### config.mk
export PLATFORM = ihp-sg13g2
export DESIGN_NAME = snake_body_engine
export DESIGN_NICKNAME = d
export VERILOG_FILES = /design/src/rtl/snake_pkg.sv /design/src/rtl/snake_cell_hit.sv /design/src/rtl/snake_body_engine.sv
export SDC_FILE = /design/constraint.sdc
export NUM_CORES = 1
export LEC_CHECK = 0
export BUFFER_PORTS_ARGS = -buffer_cell sg13g2_buf_2
export CORE_MARGIN = 17
export CORE_UTILIZATION = 40
export CTS_CLUSTER_DIAMETER = 200
export DETAILED_ROUTE_END_ITERATION = 16
export PLACE_DENSITY_LB_ADDON = 0.05
export REMOVE_ABC_BUFFERS = 1
export SYNTH_ARGS = -nofsm -noshare
export SYNTH_HDL_FRONTEND = slang
export SYNTH_SLANG_ARGS = --single-unit
### constraint.sdc
create_clock -name clk -period 4.54 [get_ports clk]
set_input_delay 1.362 -clock clk [delete_from_list [all_inputs] [get_ports clk]]
set_output_delay 1.362 -clock clk [all_outputs]
set_load 0.01 [all_outputs]
### src/rtl/snake_pkg.sv
// Shared encodings for the snake body engine: movement directions, game
// states, and the helper that names the reverse of a direction.
package snake_pkg;

  localparam logic [2:0] IDLE  = 3'd0;
  localparam logic [2:0] UP    = 3'd1;
  localparam logic [2:0] DOWN  = 3'd2;
  localparam logic [2:0] LEFT  = 3'd3;
  localparam logic [2:0] RIGHT = 3'd4;

  localparam logic [1:0] PLAY      = 2'b01;
  localparam logic [1:0] GAME_OVER = 2'b11;

  // Direction that would send the snake back into its own neck.
  function automatic logic [2:0] opposite_dir(input logic [2:0] dir);
    case (dir)
      UP:      opposite_dir = DOWN;
      DOWN:    opposite_dir = UP;
      LEFT:    opposite_dir = RIGHT;
      RIGHT:   opposite_dir = LEFT;
      default: opposite_dir = IDLE;
    endcase
  endfunction

endpackage

### src/rtl/snake_cell_hit.sv
// Tests one pixel against one square cell. hit covers the full cell;
// inset_hit drops a one-pixel border on every side so adjacent body cells
// render with a visible gap. All compares run one bit wider than the
// coordinates so cell_x + CELL cannot wrap.
module snake_cell_hit
  import snake_pkg::*;
#(
  parameter int CELL = 10,
  parameter int BIT  = 10
) (
  input  logic [BIT-1:0] x_pos,
  input  logic [BIT-1:0] y_pos,
  input  logic [BIT-1:0] cell_x,
  input  logic [BIT-1:0] cell_y,
  output logic           hit,
  output logic           inset_hit
);

  localparam logic [BIT:0] SIZE = (BIT+1)'(CELL);
  localparam logic [BIT:0] ONE  = (BIT+1)'(1);

  logic [BIT:0] px, py, x_lo, y_lo, x_hi, y_hi, x_lo_in, y_lo_in, x_hi_in, y_hi_in;

  assign px      = {1'b0, x_pos};
  assign py      = {1'b0, y_pos};
  assign x_lo    = {1'b0, cell_x};
  assign y_lo    = {1'b0, cell_y};
  assign x_hi    = x_lo + SIZE;
  assign y_hi    = y_lo + SIZE;
  assign x_lo_in = x_lo + ONE;
  assign y_lo_in = y_lo + ONE;
  assign x_hi_in = x_hi - ONE;
  assign y_hi_in = y_hi - ONE;

  assign hit       = (px >= x_lo) && (px < x_hi) && (py >= y_lo) && (py < y_hi);
  assign inset_hit = (px >= x_lo_in) && (px < x_hi_in) && (py >= y_lo_in) && (py < y_hi_in);

endmodule

### src/rtl/snake_body_engine.sv
// Snake movement and body store. Keeps the head and up to MAX_BODY trailing
// segments, steps one cell per game tick in the latched heading, grows on
// apple events, flags wall and self collisions, and produces registered
// per-pixel head/body hit flags for the renderer.
module snake_body_engine
  import snake_pkg::*;
#(
  parameter int CELL     = 10,
  parameter int BIT      = 10,
  parameter int MAX_BODY = 16,
  parameter int LEN_W    = 5,
  parameter int X_START  = 320,
  parameter int Y_START  = 240,
  parameter int X_LIMIT  = 640,
  parameter int Y_LIMIT  = 480
) (
  input  logic             clk,
  input  logic             reset,
  input  logic             update,
  input  logic [2:0]       direction,
  input  logic [1:0]       game_state,
  input  logic             grow,
  input  logic [BIT-1:0]   x_pos,
  input  logic [BIT-1:0]   y_pos,
  output logic             head_active,
  output logic             body_active,
  output logic             self_hit,
  output logic             wall_hit,
  output logic [LEN_W-1:0] length,
  output logic [BIT-1:0]   head_x,
  output logic [BIT-1:0]   head_y
);

  localparam logic [BIT:0]     STEP    = (BIT+1)'(CELL);
  localparam logic [BIT:0]     X_MAX   = (BIT+1)'(X_LIMIT - CELL);
  localparam logic [BIT:0]     Y_MAX   = (BIT+1)'(Y_LIMIT - CELL);
  localparam logic [LEN_W-1:0] LEN_MAX = LEN_W'(MAX_BODY);

  logic [2:0]       heading, heading_nxt;
  logic             grow_pend, pend_eff;
  logic [BIT-1:0]   seg_x [MAX_BODY];
  logic [BIT-1:0]   seg_y [MAX_BODY];
  logic [BIT:0]     next_x, next_y;
  logic             move_req, blocked, move_ok;
  logic [LEN_W-1:0] len_nxt;
  logic [MAX_BODY-1:0] self_match, seg_live;
  logic               restart;

  logic [BIT-1:0]   cell_x [MAX_BODY+1];
  logic [BIT-1:0]   cell_y [MAX_BODY+1];
  logic [MAX_BODY:0] cell_hit, cell_inset;

  // The head only needs the full-cell test and the body only the inset test;
  // the other halves are collected here so they are visibly intentional.
  logic               unused_head_inset;
  logic [MAX_BODY-1:0] unused_body_full;
  assign unused_head_inset = cell_inset[0];
  assign unused_body_full  = cell_hit[MAX_BODY:1];

  // GAME_OVER holds the engine in its restart state just like reset.
  assign restart  = reset || (game_state == GAME_OVER);
  assign pend_eff = grow_pend || grow;
  assign move_req = update && (game_state == PLAY) && (heading != IDLE);
  assign move_ok  = move_req && !blocked;
  assign len_nxt  = (pend_eff && (length < LEN_MAX)) ? length + LEN_W'(1) : length;

  // Accept a new heading unless it is idle or would reverse a snake with a body.
  always_comb begin
    heading_nxt = heading;
    if ((direction != IDLE) && (direction <= RIGHT) &&
        !((length != '0) && (direction == opposite_dir(heading))))
      heading_nxt = direction;
  end

  // Candidate head one cell ahead; a subtraction below zero wraps high and
  // therefore lands beyond the limit, so one compare covers both edges.
  always_comb begin
    next_x = {1'b0, head_x};
    next_y = {1'b0, head_y};
    case (heading)
      UP:      next_y = {1'b0, head_y} - STEP;
      DOWN:    next_y = {1'b0, head_y} + STEP;
      LEFT:    next_x = {1'b0, head_x} - STEP;
      RIGHT:   next_x = {1'b0, head_x} + STEP;
      default: ;
    endcase
    blocked = (next_x > X_MAX) || (next_y > Y_MAX);
  end

  // Self collision against the body as it will look after the shift, so the
  // tail cell being vacated on this move never counts.
  always_comb begin
    self_match    = '0;
    self_match[0] = ({1'b0, head_x} == next_x) && ({1'b0, head_y} == next_y) && (len_nxt != '0);
    for (int i = 1; i < MAX_BODY; i++) begin
      if ((i < int'(len_nxt)) && ({1'b0, seg_x[i-1]} == next_x) && ({1'b0, seg_y[i-1]} == next_y))
        self_match[i] = 1'b1;
    end
  end

  // Head, heading, growth bookkeeping and collision pulses.
  always_ff @(posedge clk) begin
    if (restart) begin
      head_x    <= BIT'(X_START);
      head_y    <= BIT'(Y_START);
      length    <= '0;
      heading   <= IDLE;
      grow_pend <= 1'b0;
      wall_hit  <= 1'b0;
      self_hit  <= 1'b0;
    end else begin
      heading  <= heading_nxt;
      wall_hit <= move_req && blocked;
      self_hit <= move_ok && (|self_match);
      if (move_ok) begin
        head_x    <= next_x[BIT-1:0];
        head_y    <= next_y[BIT-1:0];
        length    <= len_nxt;
        grow_pend <= 1'b0;
      end else begin
        grow_pend <= pend_eff;
      end
    end
  end

  // Body shift register: the old head becomes segment 0 on every move.
  always_ff @(posedge clk) begin
    if (restart) begin
      for (int i = 0; i < MAX_BODY; i++) begin
        seg_x[i] <= BIT'(X_LIMIT);
        seg_y[i] <= BIT'(Y_LIMIT);
      end
    end else if (move_ok) begin
      for (int i = MAX_BODY - 1; i > 0; i--) begin
        seg_x[i] <= seg_x[i-1];
        seg_y[i] <= seg_y[i-1];
      end
      seg_x[0] <= head_x;
      seg_y[0] <= head_y;
    end
  end

  // Cell list for the pixel compare: entry 0 is the head, then the body.
  always_comb begin
    cell_x[0] = head_x;
    cell_y[0] = head_y;
    for (int i = 0; i < MAX_BODY; i++) begin
      cell_x[i+1] = seg_x[i];
      cell_y[i+1] = seg_y[i];
      seg_live[i] = (i < int'(length));
    end
  end

  for (genvar g = 0; g <= MAX_BODY; g++) begin : g_cell
    snake_cell_hit #(
      .CELL (CELL),
      .BIT  (BIT)
    ) u_cell_hit (
      .x_pos     (x_pos),
      .y_pos     (y_pos),
      .cell_x    (cell_x[g]),
      .cell_y    (cell_y[g]),
      .hit       (cell_hit[g]),
      .inset_hit (cell_inset[g])
    );
  end

  // Register the pixel hits for the renderer; blank while restarting.
  always_ff @(posedge clk) begin
    if (restart) begin
      head_active <= 1'b0;
      body_active <= 1'b0;
    end else begin
      head_active <= cell_hit[0];
      body_active <= |(cell_inset[MAX_BODY:1] & seg_live);
    end
  end

endmodule

==> impl_metrics.tcl, run 1 <==
set metrics [dict create \
    status "finished clean" \
    reg2reg_depth 11 \
    final-max-slew-violation-count 0 \
    n_antenna_cell 0 \
    die_h_um 429 \
    htree_levels 3 \
    path_max_fanout 8 \
    cp.depth 13 \
    cp_data_required_time_ns 4.69 \
    cts_setup_buffers 0 \
    cts_tree "built" \
    worstMarginPinSlew_ns 0.944 \
    hold_viol_final 0 \
    period_needed_ns 3.78 \
    ant_nets 0 \
    cts_max_path_buffers 3 \
    post-route-util 0.414 \
    routed_wl_um 189000 \
    nets 5375 \
    final_cell_mix "nand2_1, buf_1, o21ai_1" \
    syn-cell-area_mm2 0.0623 \
    crit_buf_inv 2 \
    setup_ws_ns 0.758 \
    globalplace.congestion 0.554 \
    start_util 0.406 \
    leakage_nw 5760 \
    vias 36100 \
    cts.clk_slew.worst_paths_ns 0.03 \
    core_mm2 0.153 \
    ys_seq_elements 319 \
    cts-root-buf "buf_16" \
    p_per_area_mw_per_mm2 112 \
    skew_ns 0.00700 \
    syn2layout_area_growth_pct 1.89 \
    critPathMaxStageDelay_ns 0.36 \
    ys_types 39 \
    setup_tns_ns 0 \
    fmax_mhz 264 \
    ys.flop_type "dfrbpq_1" \
    ctsResizeCount 0 \
    num_rows 103 \
    clock_sinks 319 \
    synth_top_area_frac 0.251 \
    syn_area_per_cell_um2 12.1 \
    crit_family "compound AO/OA/AOI/OAI gates" \
    grt_pass1_wl_um 268000 \
    gr-total-overflow 0 \
    dieArea_mm2 0.184 \
    via_per_inst 6.75 \
    io_buffer_count 55 \
    power_mw 7.10 \
    drt_pass1_iterations 5 \
    endpoint_kind "flop" \
    synth_top_cell_by_area "dfrbpq_1" \
    dp_hpwl_um 157000 \
    cts_buffers 49 \
    yosys_warnings 1 \
    grt_antenna_before_repair 0 \
    wl_per_cell_um 35.3 \
    cp-start-kind "input pin" \
    netlist_top_cells_area "dfrbpq_1, nand2_1, xnor2_1, o21ai_1, a21oi_1" \
    min_path_type "flop to flop" \
    insertion_delay_ns 0.29 \
    crit_type "input pin to flop" \
    final_common_cell "nand2_1" \
    crit_chain "buf_2 > buf_1 > and2_1 > nor4_2 > a221oi_1 > nand2b_1 > a21o_1 > a221oi_1 > o21ai_1 > a221oi_1 > nand4_1 > nor4_1 > a21oi_1" \
    first_global_vias 33700 \
    remaining_drc_errors 0 \
    critPathArrivalTime_ns 3.93 \
    drv_cap 0 \
    synthCells 5138 \
    slowest_stage "nor4_1" \
    track_usage 0.129 \
    grt_max_degree 9 \
    hold_ws_ns 0.301 \
    pin_count 58 \
    ctsHoldBuffers 0 \
    final-setup-viol-count 0 \
    max-vdd-ir-drop_mv 7.20 \
    seq_area_frac_synth 0.251 \
    drv_fanout 0 \
    maxSlewHeadroom 0.624 \
    dr.first_iter.drc_count 2943 \
    whs_path_depth 2 \
    cp_common_cell "a221oi_1" \
    rsz0062_at_grt "false" \
    taps 0 \
    finalCritPeriodShare 0.833 \
    place_ws_ns 0.455 \
    die_w_um 429 \
    layout-drive-gt1-share 0.0582 \
]
synth_stat cells, types with 5 or more instances:
library cell	n
a21oi_1	367
nor3_2	5
dfrbpq_1	319
a21o_1	68
buf_2	222
nand2_1	843
xor2_1	86
a221oi_1	167
nor2b_1	82
nand2_2	71
nor3_1	154
xnor2_1	243
o21ai_1	385
buf_8	55
nor2_2	5
and3_1	26
buf_1	434
buf_4	54
and4_1	30
nand3b_1	19
a21oi_2	77
and2_1	68
or4_1	10
a22oi_1	86
nor2_1	329
nand3_1	248
nand4_1	136
buf_16	20
or2_1	40
nand2b_1	174
nor4_1	102
mux2_1	10
or3_1	25
inv_1	171
per-stage QoR:
| stage | instance area [µm²] | instances |
|---|---|---|
| 2_1_floorplan | 56500 | 4672 |
| 3_3_place_gp | 61300 | 5295 |
| 3_5_place_dp | 61300 | 5295 |
| 4_1_cts | 63500 | 5345 |
| 5_1_grt | 63500 | 5345 |
| 6_report | 63500 | 5345 |
final cells by class:
cell class,instances,area (µm²)
tie,321,2330
multi-input combinational,3859,37600
clock buffer,49,2220
timing repair buffer,623,4780
inverter,173,945
sequential,319,15600
clock inverter,1,5.44
fill,10200,89900
sequential cells by signal, indices dropped and copies added, names as in the netlist:
signal       count
grow_pend        1
head_y           9
head_x           9
seg_x          144
heading          3
wall_hit         1
self_hit         1
head_active      1
body_active      1
seg_y          144
length           5
worst paths after layout:
| path | from | to | slack, ns |
|---|---|---|---|
| worst min register to register | seg_y[1][61]$_SDFFCE_PN0P_ | seg_y[1][71]$_SDFFCE_PN0P_ | 0.30 |
| worst max-delay path | y_pos[0] | body_active$_SDFF_PP0_ | 0.76 |
| worst max register to register | heading[0]$_SDFFE_PP0P_ | self_hit$_SDFF_PP0_ | 0.85 |
| worst min-delay path | seg_y[1][61]$_SDFFCE_PN0P_ | seg_y[1][71]$_SDFFCE_PN0P_ | 0.30 |
power by group:
| part | internal [mW] | switching, mW |
|---|---|---|
| clock | 1.57 | 0.947 |
| combinational | 0.250 | 0.596 |
| sequential | 3.71 | 0.0209 |
| total | 5.53 | 1.56 |
tightest hold or removal path, cell delays in order (launching register included):
cell and delay, ns:
dfrbpq_1 0.18, nand2_1 0.04, a21oi_1 0.05
kinds of logic after synthesis:
group	count (synthesis)	synth area share
flip-flops	319	0.251
XOR/XNOR	329	0.0766
AO/OA/AOI/OAI	1150	0.195
multiplexers	10	0.00291
buffers and inverters	958	0.146
other	2	0.000233
AND/OR/NAND/NOR	2370	0.329
metal layers:
layer,track usage,routed length [µm],up-vias
Metal5,0.000387,285,-
Metal4,0.00661,11300,23
Metal3,0.207,83700,1429
Metal2,0.313,93200,17000
Metal1,-,-,17600
No activity file was read; power rests on OpenSTA's default activity.
==> inputs of run 2 (changes only) <==
==> constraint.sdc (replaced) <==
create_clock -name clk -period 3 [get_ports clk]
set_input_delay 0.9 -clock clk [delete_from_list [all_inputs] [get_ports clk]]
set_output_delay 0.9 -clock clk [all_outputs]
set_load 0.01 [all_outputs]
==> run 2 against run 1 <==
Net effect: core utilization is 2.6 points higher; total power is 54% higher; final area is 6.3% higher; critical path depth is 2 higher; hold slack hardly changed; clock-buffer cell count stayed put.
==> impl_metrics.tcl, run 2 (synthesis gave the netlist of run 1 again) <==
set metrics [dict create \
    status "finished clean" \
    grt_antenna_before_repair 0 \
    final-setup-viol-count 0 \
    endpoint_kind "flop" \
    cts.clk_slew.worst_paths_ns 0.03 \
    first_global_vias 35000 \
    post-route-util 0.440 \
    placed_cell_area_mm2 0.0653 \
    globalplace.congestion 0.566 \
    cp_data_required_time_ns 3.16 \
    rsz0062_at_grt "true" \
    p_per_area_mw_per_mm2 162 \
    grt_pass1_wl_um 276000 \
    reg_top3 "seg_x x144, seg_y x144" \
    hold_ws_ns 0.301 \
    power.net_switching_mw 2.43 \
    layout-drive-gt1-share 0.0979 \
    min_path_type "flop to flop" \
    n_antenna_cell 0 \
    skew_ns 0.00958 \
    taps 0 \
    p_int_mw 8.52 \
    cts-root-buf "buf_16" \
    clock_sinks 319 \
    critPathArrivalTime_ns 3.06 \
    grt_max_degree 9 \
    io_buffer_count 55 \
    worstMarginPinSlew_ns 0.710 \
    power_mw 11.0 \
    cts_tree "built" \
    cts_buffers 49 \
    cts_max_path_buffers 3 \
    power_switching_share 0.222 \
    start_util 0.406 \
    routed_wl_um 193000 \
    gr-total-overflow 0 \
    final-max-slew-violation-count 0 \
    insertion_delay_ns 0.30 \
    path_max_fanout 5 \
    nets 5711 \
    maxSlewHeadroom 0.717 \
    die_w_um 429 \
    ant_nets 0 \
    num_rows 103 \
    drv_cap 0 \
    die_h_um 429 \
    track_usage 0.133 \
    remaining_drc_errors 0 \
    dr.first_iter.drc_count 3002 \
    syn2layout_area_growth_pct 8.34 \
    dr_wl_metal4_um 12800 \
    ctsHoldBuffers 0 \
    cp-start-kind "input pin" \
    crit_type "input pin to flop" \
    fill_cells 10000 \
    comb_power_share 0.134 \
    drt_pass1_iterations 5 \
    dr_wl_metal3_um 86600 \
    p_clk_frac 0.351 \
    core_mm2 0.153 \
    pwr-share-seq 0.515 \
    finalCritPeriodShare 0.967 \
    fin_area_mm2 0.0675 \
    final_cell_mix "nand2_1, buf_1, o21ai_1" \
    via_per_inst 6.52 \
    dp_hpwl_um 162000 \
    leakage_nw 5580 \
    drv_fanout 0 \
    wl_per_cell_um 34.0 \
    period_needed_ns 2.90 \
    max-vdd-ir-drop_mv 18.2 \
    pin_count 58 \
    hold_viol_final 0 \
    place_ws_ns -0.550 \
    wl_metal2_um 93200 \
    htree_levels 3 \
    final_common_cell "nand2_1" \
    setup_ws_ns 0.100 \
    fmax_mhz 345 \
    dieArea_mm2 0.184 \
    vias 37100 \
]
-- run 2: cell types whose count changed in the layout (fill, tap and decap cells not counted) --
cell    previous run  this run
buf_8              2        65
buf_1            524       619
buf_4             10        46
buf_2             87       229
nor4_1           102        99
inv_2              2         3
inv_1            172       171
nor4_2             2         5
-- run 2: cell type report --
| cell class | count | area (µm²) | share of cell area |
|---|---|---|---|
| Sequential cell | 319 | 15600 | 0.231 |
| Clock inverter | 1 | 5.44 | 0.0000806 |
| Tie cell | 321 | 2330 | 0.0345 |
| Multi-Input combinational cell | 3859 | 37600 | 0.557 |
| Clock buffer | 49 | 2220 | 0.0329 |
| Timing Repair Buffer | 959 | 8770 | 0.130 |
| Inverter | 173 | 947 | 0.0140 |
-- run 2: power by group through the flow --
stage               sequential (mW)  combinational (mW)  clock (mW)
floorplan                      5.68               0.707           0
global placement               5.69                1.45           0
detailed placement             5.69                1.45           0
CTS                            5.64                1.45        3.88
global route                   5.64                1.61        4.05
finish                         5.64                1.47        3.85
-- run 2: timing repair --
item                                   CTS  global route
setup endpoints to repair                1            11
pin swaps                                0            12
endpoints found under the hold margin    0             0
gates resized for setup                  1             7
setup buffers                            0             2
-- run 2: worst max-delay path, stage by stage --
cell and delay, ns:
buf_2 0.09, inv_1 0.16, buf_8 0.13, buf_2 0.13, a221oi_1 0.17, o21ai_1 0.07
a221oi_1 0.10, and4_1 0.25, nand4_1 0.37, nor4_2 0.19, a221oi_1 0.12, buf_2 0.15
nand4_1 0.07, nor4_2 0.07, a21oi_1 0.07
-- run 2: per-stage QoR --
step | std cells | TNS [ns]
after floorplan | 4672 | -972.58
after global placement | 5630 | -0.552
after detailed placement | 5630 | -0.550
after CTS | 5680 | 0
after global routing | 5681 | -0.00124
final | 5681 | 0
-- run 2: final timing paths --
path,start,to,slack [ns],cells after the start
worst min-delay path,seg_y[1][62]$_SDFFCE_PN0P_,seg_y[1][72]$_SDFFCE_PN0P_,0.30,2
worst max register to register,heading[1]$_SDFFE_PP0P_,seg_y[1][69]$_SDFFCE_PN0P_,0.21,17
worst max-delay path,y_pos[9],body_active$_SDFF_PP0_,0.10,15
worst min register to register,seg_y[1][62]$_SDFFCE_PN0P_,seg_y[1][72]$_SDFFCE_PN0P_,0.30,2
-- run 2: per-layer routing --
| layer | global-route usage | vias up | share of wire |
|---|---|---|---|
| Metal1 | - | 18300 | - |
| Metal2 | 0.319 | 17200 | 0.48 |
| Metal3 | 0.215 | 1529 | 0.45 |
| Metal4 | 0.00731 | 26 | 0.066 |
| Metal5 | 0.000369 | - | 0.0017 |
==> inputs of run 3 (changes only) <==
--- a/config.mk
+++ b/config.mk
@@ -14,4 +14,5 @@
 export REMOVE_ABC_BUFFERS = 1
 export SYNTH_ARGS = -nofsm -noshare
 export SYNTH_HDL_FRONTEND = slang
+export SYNTH_HIERARCHICAL = 1
 export SYNTH_SLANG_ARGS = --single-unit
==> run 3 against run 2 <==
Net effect: clock power about the same; first-iteration DRC count increased by 27%; routed wire length increased by 32%; clock-buffer cell count unchanged; critical path type unchanged.
==> impl_metrics.tcl, run 3 <==
set metrics [dict create \
    status "finished clean" \
    syn_area_per_cell_um2 11.7 \
    io_buffer_count 55 \
    skew_ns 0.0108 \
    track_usage 0.145 \
    comb_power_share 0.173 \
    dr.first_iter.drc_count 3812 \
    maxSlewHeadroom 0.748 \
    finalCritPeriodShare 0.999 \
    leakage_nw 6400 \
    final-max-slew-violation-count 0 \
    drt_pass1_iterations 5 \
    reg2reg_depth 15 \
    cts-root-buf "buf_16" \
    synthCells 6475 \
    maxUsedRoutingLayer "Metal5" \
    vias 50300 \
    p_int_mw 8.83 \
    globalplace.congestion 0.569 \
    core_mm2 0.187 \
    power_switching_share 0.232 \
    p_clk_frac 0.335 \
    final_cell_mix "nand2_1, buf_1, a21oi_1" \
    endpoint_kind "flop" \
    critPathArrivalTime_ns 3.18 \
    min_path_type "flop to flop" \
    hold_viol_final 0 \
    num_rows 114 \
    dr_wl_metal4_um 17600 \
    clock_sinks 319 \
    nets 7937 \
    wl_metal2_um 119000 \
    fmax_mhz 334 \
    drv_fanout 0 \
    gr-total-overflow 0 \
    pin_count 58 \
    htree_levels 3 \
    pwr-share-seq 0.491 \
    p_per_area_mw_per_mm2 129 \
    whs_path_depth 2 \
    syn-cell-area_mm2 0.0756 \
    grt_max_degree 11 \
    period_needed_ns 3.00 \
    hold_ws_ns 0.296 \
    first_global_vias 47000 \
    dr_wl_metal3_um 116000 \
    cp_data_required_time_ns 3.18 \
    crit_type "input pin to flop" \
    dieArea_mm2 0.220 \
    cts_tree "built" \
    power_mw 11.5 \
    syn2layout_area_growth_pct 18.1 \
    cts_max_path_buffers 3 \
    cts_buffers 49 \
    cp-startpoint "y_pos[1]" \
    cp-start-kind "input pin" \
    grt_pass1_wl_um 365000 \
    final_common_cell "nand2_1" \
    min_from "seg_x[0][93]$_SDFFCE_PN0P_" \
    taps 0 \
    die_h_um 469 \
    remaining_drc_errors 0 \
    r2r_start "heading[1]$_SDFFE_PP0P_" \
    path_max_fanout 8 \
    worstMarginPinSlew_ns 0.632 \
    cts.clk_slew.worst_paths_ns 0.03 \
    dp_hpwl_um 211000 \
    start_util 0.404 \
    ant_nets 0 \
    layout-drive-gt1-share 0.0828 \
    max-vdd-ir-drop_mv 9.77 \
    grt_antenna_before_repair 3 \
    routed_wl_um 254000 \
    wl_per_cell_um 32.1 \
    final-setup-viol-count 0 \
    yosys_warnings 20 \
    insertion_delay_ns 0.30 \
    drv_cap 0 \
    via_per_inst 6.37 \
    die_w_um 469 \
    power.net_switching_mw 2.68 \
    reg_top3 "seg_x x144, seg_y x144" \
]
[run 3: cell types whose count changed in the layout (fill, tap and decap cells not counted), moves of 73 or more]
cell	change
tielo	+176
xnor2_1	+108
nand2_1	+211
a21oi_1	+254
nor2_1	+78
buf_1	+367
and2_1	+82
nor2b_1	+108
inv_1	+274
nand2b_1	+73
[run 3: path summary, 6_finish.rpt]
path	to	slack, ns
worst max-delay path	body_active$_SDFF_PP0_	0.003
worst min-delay path	seg_x[0][93]$_SDFFCE_PN0P_	0.30
worst max register to register	self_hit$_SDFF_PP0_	0.11
worst min register to register	seg_x[0][93]$_SDFFCE_PN0P_	0.30
[run 3: what timing repair did]
action / in CTS / in global routing
setup endpoints to repair: 40 / 242
hold buffers: 0 / 0
setup buffers: 7 / 29
pin swaps: 8 / 47
gates resized for setup: 9 / 70
[run 3: cell type report]
type                       instances  area (µm²)
clock buffer                      49        2220
sequential                       319       15600
inverter                         462        2550
clock inverter                     1        5.44
tie                              497        3610
multi-input combinational       5155       51300
fill                           12100       97700
antenna                            1        5.44
timing repair buffer            1424       14000
[run 3: through the flow]
step / TNS, ns / setup WS, ns / cells / instance area, µm² / util
floorplan: -1033.16 / -3.65 / 6433 / 72700 / -
finish: 0 / 0.00321 / 7908 / 89300 / 0.477
global placement: -0.515 / -0.473 / 7820 / 86200 / 0.461
detailed placement: -2.69 / -0.495 / 7823 / 86200 / 0.461
CTS: 0 / 0.00247 / 7880 / 88600 / 0.474
global route: -0.0141 / -0.0141 / 7908 / 89300 / 0.477
[run 3: worst max-delay path, stage by stage]
cell and delay (ns):
buf_2 0.11, buf_2 0.12, buf_16 0.08, buf_2 0.13, inv_1 0.06, a221oi_1 0.09, nor3_2 0.21, buf_1 0.12
nand2_1 0.05, a221oi_1 0.18, o21ai_1 0.09, and4_1 0.13, nor4_2 0.25, nor3_2 0.10, o21ai_1 0.26, a221oi_1 0.16
o21ai_1 0.06, and2_1 0.10
[run 3: power groups by stage]
stage / Combinational, mW / Sequential, mW / Clock [mW]
2_1_floorplan: 0.959 / 5.69 / 0
3_3_place_gp: 1.92 / 5.70 / 0
3_5_place_dp: 1.93 / 5.70 / 0
4_1_cts: 1.94 / 5.66 / 3.89
5_1_grt: 2.18 / 5.66 / 4.06
6_report: 2.00 / 5.66 / 3.86
[run 3: metal layers]
layer	GRT usage	vias up
Metal5	0.00240	-
Metal4	0.00882	87
Metal3	0.241	2037
Metal2	0.337	23400
Metal1	-	24800
